This design was run with modified .lib files in place of the original ASAP7 PDK's. Gate delays, capacitances and power were changed (see the excerpt below), so these are not the results of the original ASAP7. The PDK's .lef, .gds and wire RC files are unchanged.

--- config.mk ---
export PLATFORM = asap7
export DESIGN_NAME = irqregister_n
export DESIGN_NICKNAME = d
export VERILOG_FILES = /design/src/rtl/irqregister_n.sv
export SDC_FILE = /design/constraint.sdc
export NUM_CORES = 1
export LEC_CHECK = 0
export BC_NLDM_LIB_FILES = /design/modified/asap7sc7p5t_AO_RVT_FF_nldm_211120.lib /design/modified/asap7sc7p5t_INVBUF_RVT_FF_nldm_220122.lib /design/modified/asap7sc7p5t_OA_RVT_FF_nldm_211120.lib /design/modified/asap7sc7p5t_SIMPLE_RVT_FF_nldm_211120.lib /design/modified/asap7sc7p5t_SEQ_RVT_FF_nldm_220123.lib
export BUFFER_PORTS_ARGS = -buffer_cell BUFx2_ASAP7_75t_R
export CORE_MARGIN = 1
export CORE_UTILIZATION = 26
export CORNER = BC
export DETAILED_ROUTE_END_ITERATION = 8
export SLEW_MARGIN = 20
export SYNTH_ARGS = -nofsm -noshare
export SYNTH_HDL_FRONTEND = slang
export SYNTH_SLANG_ARGS = --single-unit
--- constraint.sdc ---
# times in ps, capacitances in fF
create_clock -name clk -period 180 [get_ports clk]
set_input_delay 18 -clock clk [delete_from_list [all_inputs] [get_ports clk]]
set_output_delay 18 -clock clk [all_outputs]
set_load 1 [all_outputs]
--- src/rtl/irqregister_n.sv ---
// Interrupt register for the CAN controller CPU interface: per-source pending,
// enable and overflow bits, a global on/off bit, and a registered IRQ/priority output.
module irqregister_n #(
  parameter int NSRC  = 3,
  parameter bit PULSE = 1'b0
) (
  input  logic              clk,
  input  logic              rst,
  input  logic              cpu,
  input  logic [3*NSRC:0]   wdata,
  input  logic [NSRC-1:0]   can_set,
  output logic [3*NSRC:0]   register,
  output logic              irq,
  output logic [2:0]        irqvec
);

  logic [NSRC-1:0] pend_p0, en_p0, ovf_p0;
  logic            onoff_p0;
  logic            req_p1;

  logic [NSRC-1:0] clr_pend, clr_ovf, pend_n, ovf_n, act;
  logic            req;

  function automatic logic [2:0] lowest_idx(input logic [NSRC-1:0] v);
    lowest_idx = 3'd0;
    for (int i = NSRC - 1; i >= 0; i--) begin
      if (v[i]) lowest_idx = 3'(i);
    end
  endfunction

  // A controller event wins over a CPU clear of the same bit; an overflow
  // is only recorded when the earlier event is still unacknowledged.
  always_comb begin
    clr_pend = cpu ? ~wdata[NSRC-1:0] : '0;
    clr_ovf  = cpu ? ~wdata[3*NSRC-1:2*NSRC] : '0;
    pend_n   = can_set | (pend_p0 & ~clr_pend);
    ovf_n    = (can_set & pend_p0 & ~clr_pend) | (ovf_p0 & ~clr_ovf);
    act      = {NSRC{onoff_p0}} & en_p0 & pend_p0;
    req      = |act;
  end

  // Stage p0: register contents
  always_ff @(posedge clk or posedge rst) begin
    if (rst) begin
      pend_p0  <= '0;
      en_p0    <= '0;
      ovf_p0   <= '0;
      onoff_p0 <= 1'b0;
    end else begin
      pend_p0 <= pend_n;
      ovf_p0  <= ovf_n;
      if (cpu) begin
        en_p0    <= wdata[2*NSRC-1:NSRC];
        onoff_p0 <= wdata[3*NSRC];
      end
    end
  end

  // Stage p1: host-facing request outputs
  always_ff @(posedge clk or posedge rst) begin
    if (rst) begin
      irq    <= 1'b0;
      irqvec <= 3'd0;
      req_p1 <= 1'b0;
    end else begin
      req_p1 <= req;
      irqvec <= lowest_idx(act);
      if (PULSE) irq <= req & ~req_p1;
      else       irq <= req;
    end
  end

  assign register = {onoff_p0, ovf_p0, en_p0, pend_p0};

endmodule
--- asap7_excerpts/config.mk ---
# From asap7/config.mk (excerpt)
# The design's config.mk overrides what is set with ?=.
export DONT_USE_CELLS          = *x1p*_ASAP7* *xp*_ASAP7*
export DONT_USE_CELLS          += SDF* ICG*
export PLACE_DENSITY ?= 0.60
export MIN_ROUTING_LAYER       ?= M2
export MIN_CLK_ROUTING_LAYER   ?= M4
export MAX_ROUTING_LAYER       ?= M7
--- asap7_excerpts/tech.lef ---
# From asap7/lef/asap7_tech_1x_201209.lef (excerpt)
LAYER M2
  TYPE ROUTING ;
  DIRECTION HORIZONTAL ;
  WIDTH 0.018 ;
  PITCH 0.045 0.036 ;
END M2
LAYER M3
  TYPE ROUTING ;
  DIRECTION VERTICAL ;
  PITCH 0.036 ;
  WIDTH 0.018 ;
END M3
LAYER M4
  TYPE ROUTING ;
  DIRECTION HORIZONTAL ;
  PITCH 0.048 ;
  WIDTH 0.024 ;
END M4
LAYER M5
  TYPE ROUTING ;
  DIRECTION VERTICAL ;
  PITCH 0.048 ;
  WIDTH 0.024 ;
END M5
LAYER M6
  TYPE ROUTING ;
  DIRECTION HORIZONTAL ;
  PITCH 0.064 ;
  WIDTH 0.032 ;
END M6
LAYER M7
  TYPE ROUTING ;
  DIRECTION VERTICAL ;
  PITCH 0.064 ;
  WIDTH 0.032 ;
  TYPE ROUTING ;
  DIRECTION VERTICAL ;
END M7
# From asap7/lef/asap7sc7p5t_28_R_1x_220121a.lef (excerpt)
SITE asap7sc7p5t
  CLASS CORE ;
  SIZE 0.054 BY 0.270 ;
END asap7sc7p5t
--- asap7_excerpts/setRC.tcl ---
# From asap7/setRC.tcl (excerpt)
# kohm/um and fF/um, for estimates until the routed wires are extracted.
set_layer_rc -layer M2 -resistance 4.62311E-02 -capacitance 1.84542E-01
set_layer_rc -layer M3 -resistance 3.63251E-02 -capacitance 1.53955E-01
set_layer_rc -layer M4 -resistance 2.03083E-02 -capacitance 1.89434E-01
set_layer_rc -layer M5 -resistance 1.93005E-02 -capacitance 1.71593E-01
set_layer_rc -layer M6 -resistance 1.18619E-02 -capacitance 1.76146E-01
set_layer_rc -layer M7 -resistance 1.25311E-02 -capacitance 1.47030E-01
set_wire_rc -signal -resistance 3.23151E-02 -capacitance 1.73323E-01
set_wire_rc -clock -resistance 5.13971E-02 -capacitance 1.44549E-01
--- asap7_excerpts/modified/cells.lib ---
/* modified .lib (not the original values) */
/* Excerpt of the modified library that the flow read. It holds, for a selection of cell families,
   the type with the most instances after synthesis of run 1. It also covers part of the worst setup
   path after layout of run 1. Delay tables are given for some arcs of that path, cut to the rows
   and columns near its slews and loads. Of an arc's conditions, only those that set its delay on
   the path are kept. Further tables are examples, with their first few index points only. All files
   have the units and conditions of the first. Everything else is left out. */
/* /design/modified/asap7sc7p5t_AO_RVT_FF_nldm_211120.lib (modified) */
library (asap7sc7p5t_AO_RVT_FF_nldm_211120) {
  delay_model : table_lookup;
  capacitive_load_unit (1,ff);
  leakage_power_unit : "1pW";
  time_unit : "1ps";
  voltage_unit : "1V";
  nom_voltage : 0.77;
  lu_table_template (delay_template_7x7_x1) {
    variable_1 : input_net_transition;
    variable_2 : total_output_net_capacitance;
  }
  cell (AO21x1_ASAP7_75t_R) {
    area : 0.08748;
    leakage_power () {
      value : 48.3889;
    }
    pin (Y) {
      direction : output;
      function : "(A1 * A2) + (B)";
    }
    pin (A1) {
      direction : input;
      capacitance : 0.533207;
      rise_capacitance : 0.533207;
      fall_capacitance : 0.525973;
    }
    pin (A2) {
      direction : input;
      capacitance : 0.545389;
      rise_capacitance : 0.545389;
      fall_capacitance : 0.545241;
    }
    pin (B) {
      direction : input;
      capacitance : 0.545638;
      rise_capacitance : 0.539063;
      fall_capacitance : 0.545638;
    }
  }
  cell (AO21x2_ASAP7_75t_R) {
    area : 0.10206;
    pin (Y) {
      direction : output;
      function : "(A1 * A2) + (B)";
      timing () {
        related_pin : "B";
        timing_sense : positive_unate;
        timing_type : combinational;
        when : "(!A1 * !A2)";
        cell_rise (delay_template_7x7_x1) {
          index_1 ("10, 20");
          index_2 ("1.44, 2.88");
          values ( \
            "24.1175, 28.0836", \
            "28.9642, 32.9094" \
          );
        }
      }
    }
    pin (A1) {
      direction : input;
      capacitance : 0.532886;
      rise_capacitance : 0.532886;
      fall_capacitance : 0.5271;
    }
    pin (A2) {
      direction : input;
      capacitance : 0.54658;
      rise_capacitance : 0.546515;
      fall_capacitance : 0.54658;
    }
    pin (B) {
      direction : input;
      capacitance : 0.546797;
      rise_capacitance : 0.54061;
      fall_capacitance : 0.546797;
    }
  }
  cell (AO32x1_ASAP7_75t_R) {
    area : 0.11664;
    pin (Y) {
      direction : output;
      function : "(A1 * A2 * A3) + (B1 * B2)";
      timing () {
        related_pin : "A2";
        timing_sense : positive_unate;
        timing_type : combinational;
        when : "(A1 * A3 * !B1 * !B2)";
        cell_rise (delay_template_7x7_x1) {
          index_1 ("5, 10");
          index_2 ("0.72, 1.44");
          values ( \
            "30.4482, 35.0161", \
            "32.2775, 36.8478" \
          );
        }
      }
    }
    pin (A1) {
      direction : input;
      capacitance : 0.478102;
      rise_capacitance : 0.473888;
      fall_capacitance : 0.478102;
    }
    pin (A2) {
      direction : input;
      capacitance : 0.403974;
      rise_capacitance : 0.403974;
      fall_capacitance : 0.401094;
    }
    pin (A3) {
      direction : input;
      capacitance : 0.445005;
      rise_capacitance : 0.445005;
      fall_capacitance : 0.441896;
    }
    pin (B1) {
      direction : input;
      capacitance : 0.417882;
      rise_capacitance : 0.417237;
      fall_capacitance : 0.417882;
    }
    pin (B2) {
      direction : input;
      capacitance : 0.381057;
      rise_capacitance : 0.381057;
      fall_capacitance : 0.376641;
    }
  }
}
/* /design/modified/asap7sc7p5t_INVBUF_RVT_FF_nldm_220122.lib (modified) */
library (asap7sc7p5t_INVBUF_RVT_FF_nldm_211120) {
  lu_table_template (delay_template_7x7_x1) {
    variable_1 : input_net_transition;
    variable_2 : total_output_net_capacitance;
  }
  power_lut_template (power_template_7x7_x1) {
    variable_1 : input_transition_time;
    variable_2 : total_output_net_capacitance;
  }
  cell (BUFx2_ASAP7_75t_R) {
    area : 0.0729;
    leakage_power () {
      value : 55.6663;
    }
    pin (Y) {
      direction : output;
      function : "A";
    }
    pin (A) {
      direction : input;
      capacitance : 0.478945;
      rise_capacitance : 0.478945;
      fall_capacitance : 0.478666;
    }
  }
  cell (BUFx3_ASAP7_75t_R) {
    area : 0.08748;
    pin (Y) {
      direction : output;
      function : "A";
      timing () {
        related_pin : "A";
        timing_sense : positive_unate;
        timing_type : combinational;
        cell_fall (delay_template_7x7_x1) {
          index_1 ("10, 20, 40");
          index_2 ("1.44, 2.88, 5.76");
          values ( \
            "17.6502, 19.713, 23.1813", \
            "21.5981, 23.6561, 27.1309", \
            "27.4648, 29.6877, 33.3166" \
          );
        }
      }
    }
    pin (A) {
      direction : input;
      capacitance : 0.575616;
      rise_capacitance : 0.575494;
      fall_capacitance : 0.575616;
    }
  }
  cell (INVx1_ASAP7_75t_R) {
    area : 0.04374;
    leakage_power () {
      value : 23.1575;
    }
    pin (Y) {
      direction : output;
      function : "!A";
      internal_power () {
        related_pin : "A";
        rise_power (power_template_7x7_x1) {
          index_1 ("5, 10, 20");
          index_2 ("0.72, 1.44");
          values ( \
            "0.13738, 0.141489", \
            "0.132274, 0.134746", \
            "0.134057, 0.135024" \
          );
        }
      }
    }
    pin (A) {
      direction : input;
      capacitance : 0.74525;
      rise_capacitance : 0.745209;
      fall_capacitance : 0.74525;
    }
  }
  cell (INVx4_ASAP7_75t_R) {
    area : 0.08748;
    pin (Y) {
      direction : output;
      function : "!A";
      timing () {
        related_pin : "A";
        timing_sense : negative_unate;
        timing_type : combinational;
        cell_rise (delay_template_7x7_x1) {
          index_1 ("10, 20");
          index_2 ("2.88, 5.76");
          values ( \
            "8.09376, 11.0008", \
            "10.6263, 14.4262" \
          );
        }
      }
    }
    pin (A) {
      direction : input;
      capacitance : 2.8267;
      rise_capacitance : 2.8267;
      fall_capacitance : 2.82267;
    }
  }
}
/* /design/modified/asap7sc7p5t_OA_RVT_FF_nldm_211120.lib (modified) */
library (asap7sc7p5t_OA_RVT_FF_nldm_211120) {
  lu_table_template (delay_template_7x7_x1) {
    variable_1 : input_net_transition;
    variable_2 : total_output_net_capacitance;
  }
  power_lut_template (power_template_7x7_x1) {
    variable_1 : input_transition_time;
    variable_2 : total_output_net_capacitance;
  }
  cell (OA21x2_ASAP7_75t_R) {
    area : 0.10206;
    leakage_power () {
      value : 82.8751;
    }
    pin (Y) {
      direction : output;
      function : "(A1 * B) + (A2 * B)";
      timing () {
        related_pin : "A1";
        timing_sense : positive_unate;
        timing_type : combinational;
        cell_rise (delay_template_7x7_x1) {
          index_1 ("5, 10, 20");
          index_2 ("1.44, 2.88");
          values ( \
            "22.8811, 26.5833", \
            "25.0192, 28.7222", \
            "29.1183, 32.7832" \
          );
        }
      }
      internal_power () {
        related_pin : "B";
        when : "(!A1 * A2)";
        rise_power (power_template_7x7_x1) {
          index_1 ("5, 10, 20");
          index_2 ("1.44, 2.88");
          values ( \
            "0.256476, 0.268345", \
            "0.249507, 0.260588", \
            "0.243889, 0.251819" \
          );
        }
      }
    }
    pin (A1) {
      direction : input;
      capacitance : 0.51942;
      rise_capacitance : 0.512501;
      fall_capacitance : 0.51942;
    }
    pin (A2) {
      direction : input;
      capacitance : 0.544732;
      rise_capacitance : 0.544732;
      fall_capacitance : 0.544674;
    }
    pin (B) {
      direction : input;
      capacitance : 0.53451;
      rise_capacitance : 0.53451;
      fall_capacitance : 0.528572;
    }
  }
}
/* /design/modified/asap7sc7p5t_SIMPLE_RVT_FF_nldm_211120.lib (modified) */
library (asap7sc7p5t_SIMPLE_RVT_FF_nldm_250407) {
  lu_table_template (delay_template_7x7) {
    variable_1 : input_net_transition;
    variable_2 : total_output_net_capacitance;
  }
  cell (NAND2x1_ASAP7_75t_R) {
    area : 0.08748;
    cell_leakage_power : 48.195;
    leakage_power () {
      value : 48.195;
    }
    pin (Y) {
      direction : output;
      function : "(!A) + (!B)";
      timing () {
        related_pin : "A";
        timing_sense : negative_unate;
        timing_type : combinational;
        cell_rise (delay_template_7x7) {
          index_1 ("5, 10");
          index_2 ("0.72, 1.44, 2.88");
          values ( \
            "8.14269, 10.2451, 14.3318", \
            "9.86368, 11.9786, 16.0931" \
          );
        }
      }
    }
    pin (A) {
      direction : input;
      capacitance : 0.863184;
      rise_capacitance : 0.863184;
      fall_capacitance : 0.836248;
    }
    pin (B) {
      direction : input;
      capacitance : 0.86444;
      rise_capacitance : 0.863152;
      fall_capacitance : 0.86444;
    }
  }
  cell (NOR2x1_ASAP7_75t_R) {
    area : 0.08748;
    cell_leakage_power : 33.0285;
    leakage_power () {
      value : 33.0285;
    }
    pin (Y) {
      direction : output;
      function : "(!A * !B)";
      timing () {
        related_pin : "A";
        timing_sense : negative_unate;
        timing_type : combinational;
        cell_rise (delay_template_7x7) {
          index_1 ("5, 10, 20");
          index_2 ("0.72, 1.44");
          values ( \
            "10.7085, 13.6899", \
            "12.632, 15.7086", \
            "15.1101, 18.7782" \
          );
        }
      }
    }
    pin (A) {
      direction : input;
      capacitance : 0.980496;
      rise_capacitance : 0.947475;
      fall_capacitance : 0.980496;
    }
    pin (B) {
      direction : input;
      capacitance : 0.993771;
      rise_capacitance : 0.993771;
      fall_capacitance : 0.992007;
    }
  }
  cell (OR2x2_ASAP7_75t_R) {
    area : 0.08748;
    cell_leakage_power : 74.7593;
    leakage_power () {
      value : 74.7593;
    }
    pin (Y) {
      direction : output;
      function : "(A) + (B)";
      timing () {
        related_pin : "A";
        timing_sense : positive_unate;
        timing_type : combinational;
        cell_rise (delay_template_7x7) {
          index_1 ("5, 10, 20");
          index_2 ("1.44, 2.88");
          values ( \
            "23.1396, 26.9552", \
            "25.6679, 29.4736", \
            "30.4332, 34.2387" \
          );
        }
      }
    }
    pin (A) {
      direction : input;
      capacitance : 0.643013;
      rise_capacitance : 0.628892;
      fall_capacitance : 0.643013;
    }
    pin (B) {
      direction : input;
      capacitance : 0.640687;
      rise_capacitance : 0.640687;
      fall_capacitance : 0.640048;
    }
  }
  cell (TIEHIx1_ASAP7_75t_R) {
    area : 0.04374;
    cell_leakage_power : 0.700525;
    leakage_power () {
      value : 0.700525;
    }
    pin (H) {
      direction : output;
      function : "1";
    }
  }
}
/* /design/modified/asap7sc7p5t_SEQ_RVT_FF_nldm_220123.lib (modified) */
library (asap7sc7p5t_SEQ_RVT_FF_nldm_220123) {
  lu_table_template (delay_template_7x7) {
    variable_1 : input_net_transition;
    variable_2 : total_output_net_capacitance;
  }
  power_lut_template (passive_power_template_7x1) {
    variable_1 : input_transition_time;
  }
  cell (DFFASRHQNx1_ASAP7_75t_R) {
    area : 0.37908;
    leakage_power () {
      value : 133.47;
    }
    pin (QN) {
      direction : output;
      function : "IQN";
      timing () {
        related_pin : "CLK";
        timing_sense : non_unate;
        timing_type : rising_edge;
        cell_fall (delay_template_7x7) {
          index_1 ("10, 20, 40, 80");
          index_2 ("1.44, 2.88, 5.76");
          values ( \
            "67.5844, 77.7541, 93.2591", \
            "72.086, 82.2696, 97.7753", \
            "78.7623, 88.9311, 104.449", \
            "87.6305, 97.8051, 113.316" \
          );
        }
      }
    }
    pin (CLK) {
      direction : input;
      capacitance : 0.508184;
      rise_capacitance : 0.508184;
      fall_capacitance : 0.507988;
      internal_power () {
        when : "(!D * !RESETN * !SETN * !QN)";
        rise_power (passive_power_template_7x1) {
          index_1 ("5, 10");
          values ( \
            "0.270945, 0.267025" \
          );
        }
      }
    }
    pin (D) {
      direction : input;
      capacitance : 0.629663;
      rise_capacitance : 0.629663;
      fall_capacitance : 0.626716;
    }
    pin (RESETN) {
      direction : input;
      capacitance : 0.810938;
      rise_capacitance : 0.810938;
      fall_capacitance : 0.808306;
    }
    pin (SETN) {
      direction : input;
      capacitance : 1.1761;
      rise_capacitance : 1.17373;
      fall_capacitance : 1.1761;
    }
    ff (IQN,IQNN) {
      clear : "!SETN";
      clocked_on : "CLK";
      next_state : "!D";
      preset : "!RESETN";
    }
  }
}
Results with the modified .lib:
-- After elaboration in Yosys (flattened, before gate mapping)
Index checks and enable logic that the tools add are counted.
- input port bits: 16
- output and inout bits: 14
- register bits after elaboration: 14
- reductions and logical operators: 1
- bitwise logic cells: 12
- mux-type cells: 5
- operators with widths (cell ; count):
    3-bit AND ; 6
    3-bit two-way mux ; 4
    3-bit inverter ; 4
    3-bit bitwise OR ; 2
    3-bit OR reduction ; 1
    2-bit two-way mux ; 1

-- Logic depth before layout (Yosys ltp)
Gate-level depths: netlist of run 1.
- word-level depth: 5
- depth in mapped cells: 4

-- Worst setup path after synthesis of run 1
No wires, ideal clock.
- path kind: register to register
- start point: register pend_p0[1]
- end point: register irqvec[1]
- data required time: 155.8 ps
- path slack: -18.4 ps
- period minus slack after synthesis: 198.4 ps
- arrival: 174.2 ps
- cell stages (with the launch flop): 4
- cells stage by stage: DFFASRHQNx1 NOR2x1 OR5x1 INVx2
- longest elaborated chain between the ends: 3
- RTL lines (element ; RTL line ; text):
    from (decl) ; 17 ; logic [NSRC-1:0] pend_p0, en_p0, ovf_p0;
    from (signal assigned) ; 50 ; pend_p0 <= pend_n;
    3-bit AND ; 38 ; act = {NSRC{onoff_p0}} & en_p0 & pend_p0;
    3-bit two-way mux (2 in series) ; 27 ; if (v[i]) lowest_idx = 3'(i);
    to (signal assigned) ; 67 ; irqvec <= lowest_idx(act);
    to (decl) ; 14 ; output logic [2:0] irqvec
No other way between the ends.
A chain may end at the register's enable or synchronous reset.

-- Final worst setup path of run 1
- start point: register pend_p0[1]
- end point: register ovf_p0[1]
- longest elaborated chain between the ends: 3
- RTL lines (element ; RTL line ; text):
    3-bit AND (2 in series) ; 37 ; ovf_n = (can_set & pend_p0 & ~clr_pend) | (ovf_p0 & ~clr_ovf);
    3-bit bitwise OR ; 37 ;
    net ovf_n[1] ; 21 ; logic [NSRC-1:0] clr_pend, clr_ovf, pend_n, ovf_n, act;
    to (signal assigned) ; 51 ; ovf_p0 <= ovf_n;
    to (decl) ; 17 ;
The timed path passes the listed nets, and every way through them passes these cells.

-- Use of the excerpt's cells after synthesis of run 1
- cells by type (cell type ; count ; area of all instances (um^2)):
    DFFASRHQNx1 ; 13 ; 4.928
    INVx1 ; 13 ; 0.569
    OA21x2 ; 10 ; 1.021
    AO21x1 ; 4 ; 0.350
    NAND2x1 ; 4 ; 0.350
    OR2x2 ; 3 ; 0.262
    NOR2x1 ; 2 ; 0.175
    BUFx2 ; 2 ; 0.146
    AO32x1 ; 1 ; 0.117
    AO21x2 ; 1 ; 0.102
    INVx4 ; 1 ; 0.087
    TIEHIx1 ; 1 ; 0.044
    other types (6) ; 7 ; 0.627
    all cells ; 62 ; 8.777

-- Slew, load and delay along the final worst setup path of run 1
With extracted wires. A load is pins plus wire; the timer also models wire resistance, so a delay can differ from the table's value at that load.
- path kind: register to register
- launch clock arrival: 38.2 ps
- arc by arc (cell type ; timing arc ; transitions ; input wire delay (ps) ; input slew (ps) ; load (fF) ; arc delay (ps) ; output arrival (ps)):
    DFFASRHQNx1 ; CLK->QN ; rise->fall ; 0.0 ; 21.4 ; 2.40 ; 79.3 ; 117.5
    BUFx3 ; A->Y ; fall->fall ; 0.1 ; 39.7 ; 2.86 ; 29.5 ; 147.1
    INVx4 ; A->Y ; fall->rise ; 0.2 ; 12.0 ; 2.28 ; 7.9 ; 155.2
    AO32x1 ; A2->Y ; rise->rise ; 0.2 ; 8.8 ; 0.60 ; 31.1 ; 186.4
    AO21x2 ; B->Y ; rise->rise ; 0.0 ; 16.5 ; 0.74 ; 25.3 ; 211.8
- arrival: 211.9 ps
- data required time: 201.1 ps
- path slack: -10.8 ps

Results with the modified .lib:
==> flow_metrics.tcl, run 1 <==
set metrics [dict create \
    die_w_um 7.81 \
    syn-mean-instance-area_um2 0.142 \
    regArea_um2 4.93 \
    hold_ws_ps -0.612 \
    clk_latency_ps 38 \
    port_buffers 28 \
    drtIter0Drc 26 \
    drc_errors 0 \
    m4_length_um 15 \
    cpPeakStageDelay_ps 79 \
    h-tree-depth 1 \
    grt_max_degree 15 \
    synth_top_cell_by_area "DFFASRHQNx1" \
    clock_skew_ps 2.23 \
    num_io_pins 30 \
    vias 688 \
    drv_cap 0 \
    finalCritPeriodShare_pct 106 \
    dp_worst_setup_slack_ps -6.78 \
    critical_path_class "register to register" \
    syn_to_final_growth_pct 62.8 \
    cts_buffers 3 \
    cts_root_buffer "BUFx2" \
    failed_checks "negative hold slack, negative setup slack" \
    dpl.hpwl_um 134 \
    status "complete, but fails checks" \
    ys_seq_area_share_pct 56.1 \
    cts.path.max_buffers 2 \
    fmax_mhz 5240 \
    grt_remaining_overflow 0 \
    wl_per_cell_um 1.01 \
    p_per_area_nw_per_um2 16500 \
    clk_pin_slew_ps 21 \
    nFillCells 173 \
    hold_violations 4 \
    detail-route-antenna-nets 0 \
    netlist.area_leader.share_pct 56.1 \
    max-slew-margin-rel_pct 69.3 \
    worst-slew-pin-transition_ps 98.4 \
    wl_um 166 \
    finalSetupTns_ps -28.3 \
    rows 21 \
    ys_seq_elements 13 \
    grt.total_usage_pct 3.64 \
    final_common_cell "BUFx2" \
    synth_cells 62 \
    grt_pass1_wl_um 276 \
    rsz0062_at_grt "true" \
    start_util_pct 26.8 \
    viasPerCell 4.20 \
    grt_pass1_vias 716 \
    worstPathCellList "BUFx3 -> INVx4 -> AO32x1 -> AO21x2" \
    drive_gt1_share_pct 60.7 \
    setup_slack_ps -10.8 \
    crit_required_ps 201 \
    cp-end-kind "register" \
    coreArea_um2 32.8 \
    path_buf_inv 2 \
    drv_slew 0 \
    clock_sinks 13 \
    die_area_um2 61.0 \
    p_leak_nw 4.61 \
    cp_top_family "flip-flops" \
    layout_min_cycle_time_ps 191 \
    crit_path_start_kind "register" \
    tritoncts "done" \
    antenna_cells 0 \
    crit_slowest_cell "DFFASRHQNx1" \
    firstDrtPassIters 2 \
    fin_nets 139 \
    ir_worst_vdd_uv 7440 \
    netlist_top_cells_area "DFFASRHQNx1 (56%), OA21x2 (12%), INVx1 (6.5%)" \
    m3_length_um 73 \
    gp_congestion 0.458 \
    worstPathMaxFanout 4 \
    final_cell_mix "BUFx2 (33), BUFx3 (17), DFFASRHQNx1 (13), TIEHIx1 (13), OA21x2 (10)" \
    critical_path_depth 4 \
    die_y_um 7.81 \
    ys_warn_count 1 \
    wl_m2_um 57 \
    finalSetupViolations 5 \
    hold_path_class "primary input to async pin" \
    crit_arrival_ps 212 \
    rr_worst_depth 4 \
    syn_area_um2 8.78 \
    multi_input_comb_area_um2 2.61 \
    ys_types 18 \
]
## synthesized netlist by cell type
cell type / instances
OR2x2: 3
OA21x2: 10
INVx1: 13
INVx4: 1
TIEHIx1: 1
INVx3: 2
NOR2x1: 2
AO21x1: 4
BUFx2: 2
OR4x2: 1
NAND2x1: 4
DFFASRHQNx1: 13
AO32x1: 1
TIELOx1: 1
INVx2: 1
BUFx6f: 1
OR5x1: 1
AO21x2: 1
## worst min-delay path, stage by stage
cell	delay, ps
BUFx2	13
BUFx2	16
INVx1	39
## area by class of cell
| cell class | instances | share of cell area, % |
|---|---|---|
| Clock buffer | 4 | 2.24 |
| Inverter | 17 | 6.43 |
| Multi-Input combinational cell | 27 | 18.3 |
| Sequential cell | 13 | 34.5 |
| Tap cell | 42 | 8.57 |
| Tie cell | 14 | 4.29 |
| Timing Repair Buffer | 47 | 25.7 |
## report_power, final
| group | total, W | leakage (nW) | internal, W | switching [W] |
|---|---|---|---|---|
| combinational | 0.0000788 | 3.38 | 0.0000481 | 0.0000307 |
| clock | 0.0000689 | 0.132 | 0.0000357 | 0.0000332 |
| sequential | 0.0000882 | 1.10 | 0.0000827 | 0.00000550 |
## state kept, by name, summed over array words and instances, names as in the netlist
register	flops
en_p0	3
irq	1
irqvec	2
onoff_p0	1
ovf_p0	3
pend_p0	3
## worst paths after layout
path	slack (ps)	to	from
worst min-delay path	-0.6	ovf_p0[2]	rst
max in group asynchronous	156	pend_p0[0]	rst
worst max-delay path	-11	ovf_p0[1]	pend_p0[1]
worst max register to register	-11	ovf_p0[1]	pend_p0[1]
min in group clk	8	en_p0[1]	wdata[4]
worst min register to register	88	irqvec[1]	pend_p0[2]
## cells by family after synthesis
kind of cell           after synthesis  synth area share, %
other                                2                0.997
and+or+nand+nor                     11                 11.6
AOI/OAI and AO/OA                   16                 18.1
DFF                                 13                 56.1
buffers and inverters               20                 13.1
## metrics by stage
stage                     total power, W  util [%]  area [um2]  std cells
after detailed placement        0.000158      39.1        12.8        147
final                           0.000236      43.6        14.3        164
after global placement          0.000158      39.1        12.8        147
after global routing            0.000245      43.6        14.3        164
after floorplan                 0.000132         -        9.30         74
after CTS                       0.000236      43.0        14.1        162
## repair_timing
item                                   CTS  global route
setup buffers                            3             2
resized for setup                        9             1
setup endpoints to repair                8            10
endpoints found under the hold margin   22             0
pin swaps                                4             2
hold buffers                             8             0
## routing by layer
| layer | GRT usage, % | share of wire, % |
|---|---|---|
| M2 | 7.19 | 34 |
| M3 | 6.64 | 44 |
| M4 | 1.32 | 9.0 |
| M5 | 3.03 | 11 |
| M6 | 0 | 0 |
| M7 | 0 | 0 |
(Power assumes the default switching activity.)
==> run 2, diff against run 1 <==
--- a/config.mk
+++ b/config.mk
@@ -6,4 +6,5 @@
 export NUM_CORES = 1
 export LEC_CHECK = 0
+export ABC_AREA = 1
 export BC_NLDM_LIB_FILES = /design/modified/asap7sc7p5t_AO_RVT_FF_nldm_211120.lib /design/modified/asap7sc7p5t_INVBUF_RVT_FF_nldm_220122.lib /design/modified/asap7sc7p5t_OA_RVT_FF_nldm_211120.lib /design/modified/asap7sc7p5t_SIMPLE_RVT_FF_nldm_211120.lib /design/modified/asap7sc7p5t_SEQ_RVT_FF_nldm_220123.lib
 export BUFFER_PORTS_ARGS = -buffer_cell BUFx2_ASAP7_75t_R
@@ -12,4 +13,5 @@
 export CORNER = BC
 export DETAILED_ROUTE_END_ITERATION = 8
+export PLACE_DENSITY = 0.55
 export SLEW_MARGIN = 20
 export SYNTH_ARGS = -nofsm -noshare
==> constraint.sdc (replaced) <==
# times in ps, capacitances in fF
create_clock -name clk -period 180 [get_ports clk]
set_input_delay 36 -clock clk [delete_from_list [all_inputs] [get_ports clk]]
set_output_delay 36 -clock clk [all_outputs]
set_load 1 [all_outputs]
Results with the modified .lib:
==> flow_metrics.tcl, run 2 <==
set metrics [dict create \
    finalSetupViolations 7 \
    critical_path_class "register to primary output" \
    reg_top3 "en_p0 x3, ovf_p0 x3, pend_p0 x3" \
    synth_top_cell_by_area "DFFASRHQNx1" \
    crit_arrival_ps 153 \
    finalCritPeriodShare_pct 105 \
    worstPathMaxFanout 2 \
    synthTopCellsByCount "INVx1 (19), NAND2x1 (15), DFFASRHQNx1 (13)" \
    startpoint "pend_p0[0]" \
    drtIter0Drc 1 \
    drv_slew 0 \
    grt_pass1_vias 852 \
    syn_area_um2 10.1 \
    instances_no_fill 182 \
    worst_r2r_endpoint "irq" \
    netlist.area_leader.share_pct 48.9 \
    worst-slew-pin-transition_ps 102 \
    yosys_most_used_dff "DFFASRHQNx1" \
    setup_slack_ps -8.56 \
    layout_min_cycle_time_ps 189 \
    cpPeakStageDelay_ps 83 \
    wl_per_cell_um 1.09 \
    async_flop_share_pct 100 \
    gp_congestion 0.477 \
    grt_max_degree 14 \
    cts_root_buffer "BUFx2" \
    status "complete, but fails checks" \
    ir_worst_vdd_uv 3100 \
    p_per_area_nw_per_um2 15800 \
    dpl.hpwl_um 147 \
    viasPerCell 4.26 \
    drive_gt1_share_pct 49.3 \
    coreArea_um2 36.6 \
    netlist_top_cells_area "DFFASRHQNx1 (49%), NAND2x1 (13%), INVx1 (8.2%)" \
    crit_path_start_kind "register" \
    grt.total_usage_pct 4.11 \
    detail-route-antenna-nets 0 \
    clk_latency_ps 38 \
    ys_seq_elements 13 \
    rsz0062_at_grt "true" \
    fin_nets 155 \
    cp-end-kind "primary output" \
    p_leak_nw 5.50 \
    port_buffers 28 \
    ff2ff_setup_slack_ps 2 \
    crit_slowest_cell "DFFASRHQNx1" \
    die_w_um 8.22 \
    ys_seq_area_share_pct 48.9 \
    power_w 0.000253 \
    hold_violations 0 \
    die_y_um 8.22 \
    rr_worst_depth 6 \
    cts.path.max_buffers 2 \
    h-tree-depth 1 \
    place_inst 156 \
    finalInstanceArea_um2 16.0 \
    clock_sinks 13 \
    syn_to_final_growth_pct 59.2 \
    path_buf_inv 2 \
    cp_top_family "flip-flops" \
    placed_area_um2 13.6 \
    firstDrtPassIters 2 \
    syn-mean-instance-area_um2 0.134 \
    max-slew-margin-rel_pct 68.0 \
    ys_warn_count 1 \
    final_cell_mix "BUFx3 (32), BUFx2 (21), INVx1 (18)" \
    grt_remaining_overflow 0 \
    wl_um 199 \
    crit_required_ps 144 \
    die_area_um2 67.6 \
    final_common_cell "BUFx3" \
    fmax_mhz 5300 \
    drc_errors 0 \
    drv_cap 0 \
    grt_pass1_wl_um 339 \
    post-synth-top-count-cell "INVx1" \
    cts_buffers 3 \
    clk_pin_slew_ps 22 \
    tritoncts "done" \
    clock_skew_ps 1.86 \
    ys_types 14 \
    rr_startpoint "pend_p0[0]" \
    failed_checks "negative setup slack" \
    hold_ws_ps 2.58 \
    num_io_pins 30 \
    start_util_pct 27.6 \
    worstPathCellList "INVx3 -> BUFx3" \
    antenna_cells 0 \
    synth_cells 75 \
    finalSetupTns_ps -29.8 \
    rows 22 \
    hold_path_class "primary input to async pin" \
    vias 776 \
]
==> run 2: changes by cell type after synthesis, moves of 2 or more <==
cell / previous run / this run
NAND3x1: 0 / 4
NAND2x1: 4 / 15
INVx2: 1 / 5
OAI21x1: 0 / 6
NOR2x1: 2 / 0
INVx1: 13 / 19
AO21x1: 4 / 0
OR2x2: 3 / 0
OA21x2: 10 / 4
==> run 2: logic make-up (layout without fill, tap and decap cells) <==
logic type,Yosys count,count (layout),share of synthesized area (%)
AO/OA/AOI/OAI,10,10,11.0
buffers and inverters,29,80,15.5
flip-flops,13,13,48.9
other,2,14,0.868
AND/OR/NAND/NOR,21,21,23.7
==> run 2: cell type report <==
cell class / instances / area, um2
sequential: 13 / 4.93
fill: 197 / 20.5
clock buffer: 4 / 0.321
tie: 14 / 0.612
timing repair buffer: 50 / 4.11
tap: 44 / 1.28
multi-input combinational: 31 / 3.50
inverter: 26 / 1.28
==> run 2: per-layer routing <==
layer	wire (um)	vias to the layer above	global-route usage (%)	part of all wire, %
M6	0	0	0	0
M7	0	-	0	0
M1	-	320	-	-
M5	18	0	2.90	9.0
M3	91	40	7.58	46
M2	71	400	7.40	36
M4	17	16	2.64	8.5
==> run 2: how the worst max path moves through the flow <==
stage	end	slack, ps	cells past startpoint
floorplan	irq	18	5
global placement	irq	18	5
detailed placement	irq	15	5
CTS	register[0]	-9	2
global route	register[0]	-14	2
finish	register[0]	-9	2
==> run 2: stage by stage <==
step / util [%] / setup slack (ps)
final: 43.9 / -8.56
after global routing: 43.9 / -13.8
after CTS: 42.8 / -9.47
after detailed placement: 37.3 / 14.9
after global placement: 37.3 / 18.5
after floorplan: - / 18.1
==> run 2: repair_timing <==
action                                  4_1_cts  5_1_grt
endpoints found under the setup margin       10       12
resized for setup                             9        2
hold buffers                                  0        0
setup buffers                                18        5
gates cloned                                  0        0
endpoints found under the hold margin         0        0
pin swaps                                     0        2
==> run 2: worst reg2reg max path, stage delays in order, from the launching register on <==
cell	delay, ps
DFFASRHQNx1	83
INVx3	13
BUFx3	20
NAND2x1	10
NAND2x1	16
NAND2x1	9
NAND2x1	9
==> run 2: report_power, final <==
group | total, W | switching, W | internal (W)
logic | 0.0000950 | 0.0000411 | 0.0000538
registers | 0.0000888 | 0.00000556 | 0.0000832
clock network | 0.0000694 | 0.0000337 | 0.0000357
total | 0.000253 | 0.0000804 | 0.000173
==> run 3, diff against run 2 <==
Settings changed: HOLD_SLACK_MARGIN set to 8.0.
Results with the modified .lib:
==> flow_metrics.tcl, run 3 (synthesis results as in run 2) <==
set metrics [dict create \
    clock_skew_ps 2.12 \
    finalCritPeriodShare_pct 105 \
    clock_sinks 13 \
    clk_latency_ps 39 \
    wl_um 210 \
    h-tree-depth 1 \
    fmax_mhz 5300 \
    drive_gt1_share_pct 53.3 \
    ff2ff_setup_slack_ps 2 \
    worst-slew-pin-transition_ps 103 \
    wl_m2_um 73 \
    rsz0062_at_grt "true" \
    grt.total_usage_pct 4.29 \
    start_util_pct 27.6 \
    finalSetupTns_ps -29.3 \
    die_area_um2 67.6 \
    crit_path_start_kind "register" \
    rows 22 \
    status "complete, but fails checks" \
    syn_to_final_growth_pct 68.3 \
    ir_worst_vdd_uv 3110 \
    max-slew-margin-rel_pct 68.0 \
    worstPathCellList "INVx3 -> BUFx3" \
    dpl.hpwl_um 147 \
    cp-end-kind "primary output" \
    gp_congestion 0.477 \
    clk_pin_slew_ps 21 \
    viasPerCell 4.20 \
    p_per_area_nw_per_um2 15400 \
    cts_root_buffer "BUFx2" \
    cts_buffers 3 \
    firstDrtPassIters 2 \
    crit_slowest_cell "DFFASRHQNx1" \
    antenna_cells 0 \
    tritoncts "done" \
    hold_ws_ps 10.6 \
    drv_slew 0 \
    detail-route-antenna-nets 0 \
    setup_slack_ps -8.74 \
    die_w_um 8.22 \
    hold_path_class "primary input to register" \
    worstPathMaxFanout 2 \
    instances_no_fill 194 \
    grt_remaining_overflow 0 \
    grt_max_degree 14 \
    fin_nets 167 \
    p_leak_nw 5.88 \
    drc_errors 0 \
    critical_path_class "register to primary output" \
    reg_top3 "en_p0 x3, ovf_p0 x3, pend_p0 x3" \
    drtIter0Drc 2 \
    finalSetupViolations 7 \
    place_inst 156 \
    m3_length_um 102 \
    vias 814 \
    crit_required_ps 144 \
    layout_min_cycle_time_ps 189 \
    cpPeakStageDelay_ps 83 \
    hold_violations 0 \
    drv_cap 0 \
    die_y_um 8.22 \
    final_cell_mix "BUFx2 (32), BUFx3 (32), INVx1 (18)" \
    wl_per_cell_um 1.08 \
    grt_pass1_wl_um 356 \
    m4_length_um 18 \
    final_util_pct 46.4 \
    failed_checks "negative setup slack" \
    coreArea_um2 36.6 \
    num_io_pins 30 \
    port_buffers 28 \
    cts.path.max_buffers 2 \
    crit_arrival_ps 153 \
    grt_pass1_vias 877 \
]
[run 3: cell types whose count changed in the layout (fill, tap and decap cells not counted), sizes merged]
cell	previous run	this run
BUF	54	66
[run 3: path summary, 6_finish.rpt]
check,endpoint,cells after the start,start
setup / recovery,register[0],2,pend_p0[0]
hold / removal,en_p0[2],2,wdata[5]
setup reg to reg,irq,6,pend_p0[0]
hold reg to reg,ovf_p0[0],3,ovf_p0[0]
max in group asynchronous,en_p0[0],3,rst
min in group asynchronous,ovf_p0[2],3,rst
[run 3: final cells by class]
type / instances / area (um2)
Sequential cell: 13 / 4.93
Inverter: 26 / 1.28
Clock buffer: 4 / 0.321
Tap cell: 44 / 1.28
Fill cell: 198 / 19.6
Timing Repair Buffer: 62 / 5.03
Tie cell: 14 / 0.612
Multi-Input combinational cell: 31 / 3.50
[run 3: what timing repair did]
item,in CTS,in global routing
endpoints found under the hold margin,19,3
pin swaps,0,2
setup buffers,18,5
gates resized for setup,9,4
hold buffers,9,3
setup endpoints to repair,10,12
[run 3: metal layers]
layer	vias to the layer above	global-route usage [%]	share of wire (%)
M1	344	-	-
M2	416	7.62	35
M3	38	8.25	49
M4	16	2.70	8.6
M5	0	2.77	7.6
M6	0	0	0
M7	-	0	0
[run 3: critical path: cells and delay by family (launching register included)]
kind                   cells  cell delay (ps)
buffers and inverters      2               31
DFF                        1               83
[run 3: power breakdown]
part,leakage [nW],switching (W),internal (W)
Clock,0.132,0.0000335,0.0000357
Sequential,1.10,0.00000559,0.0000833
Combinational,4.65,0.0000428,0.0000599
[run 3: through the flow]
step	worst slack, ps	instance area [um2]	power (W)
after detailed placement	14.9	13.6	0.000159
after floorplan	18.1	10.6	0.000137
after global routing	-13.8	17.0	0.000272
after CTS	-9.47	16.3	0.000255
final	-8.74	17.0	0.000261
after global placement	18.5	13.6	0.000158
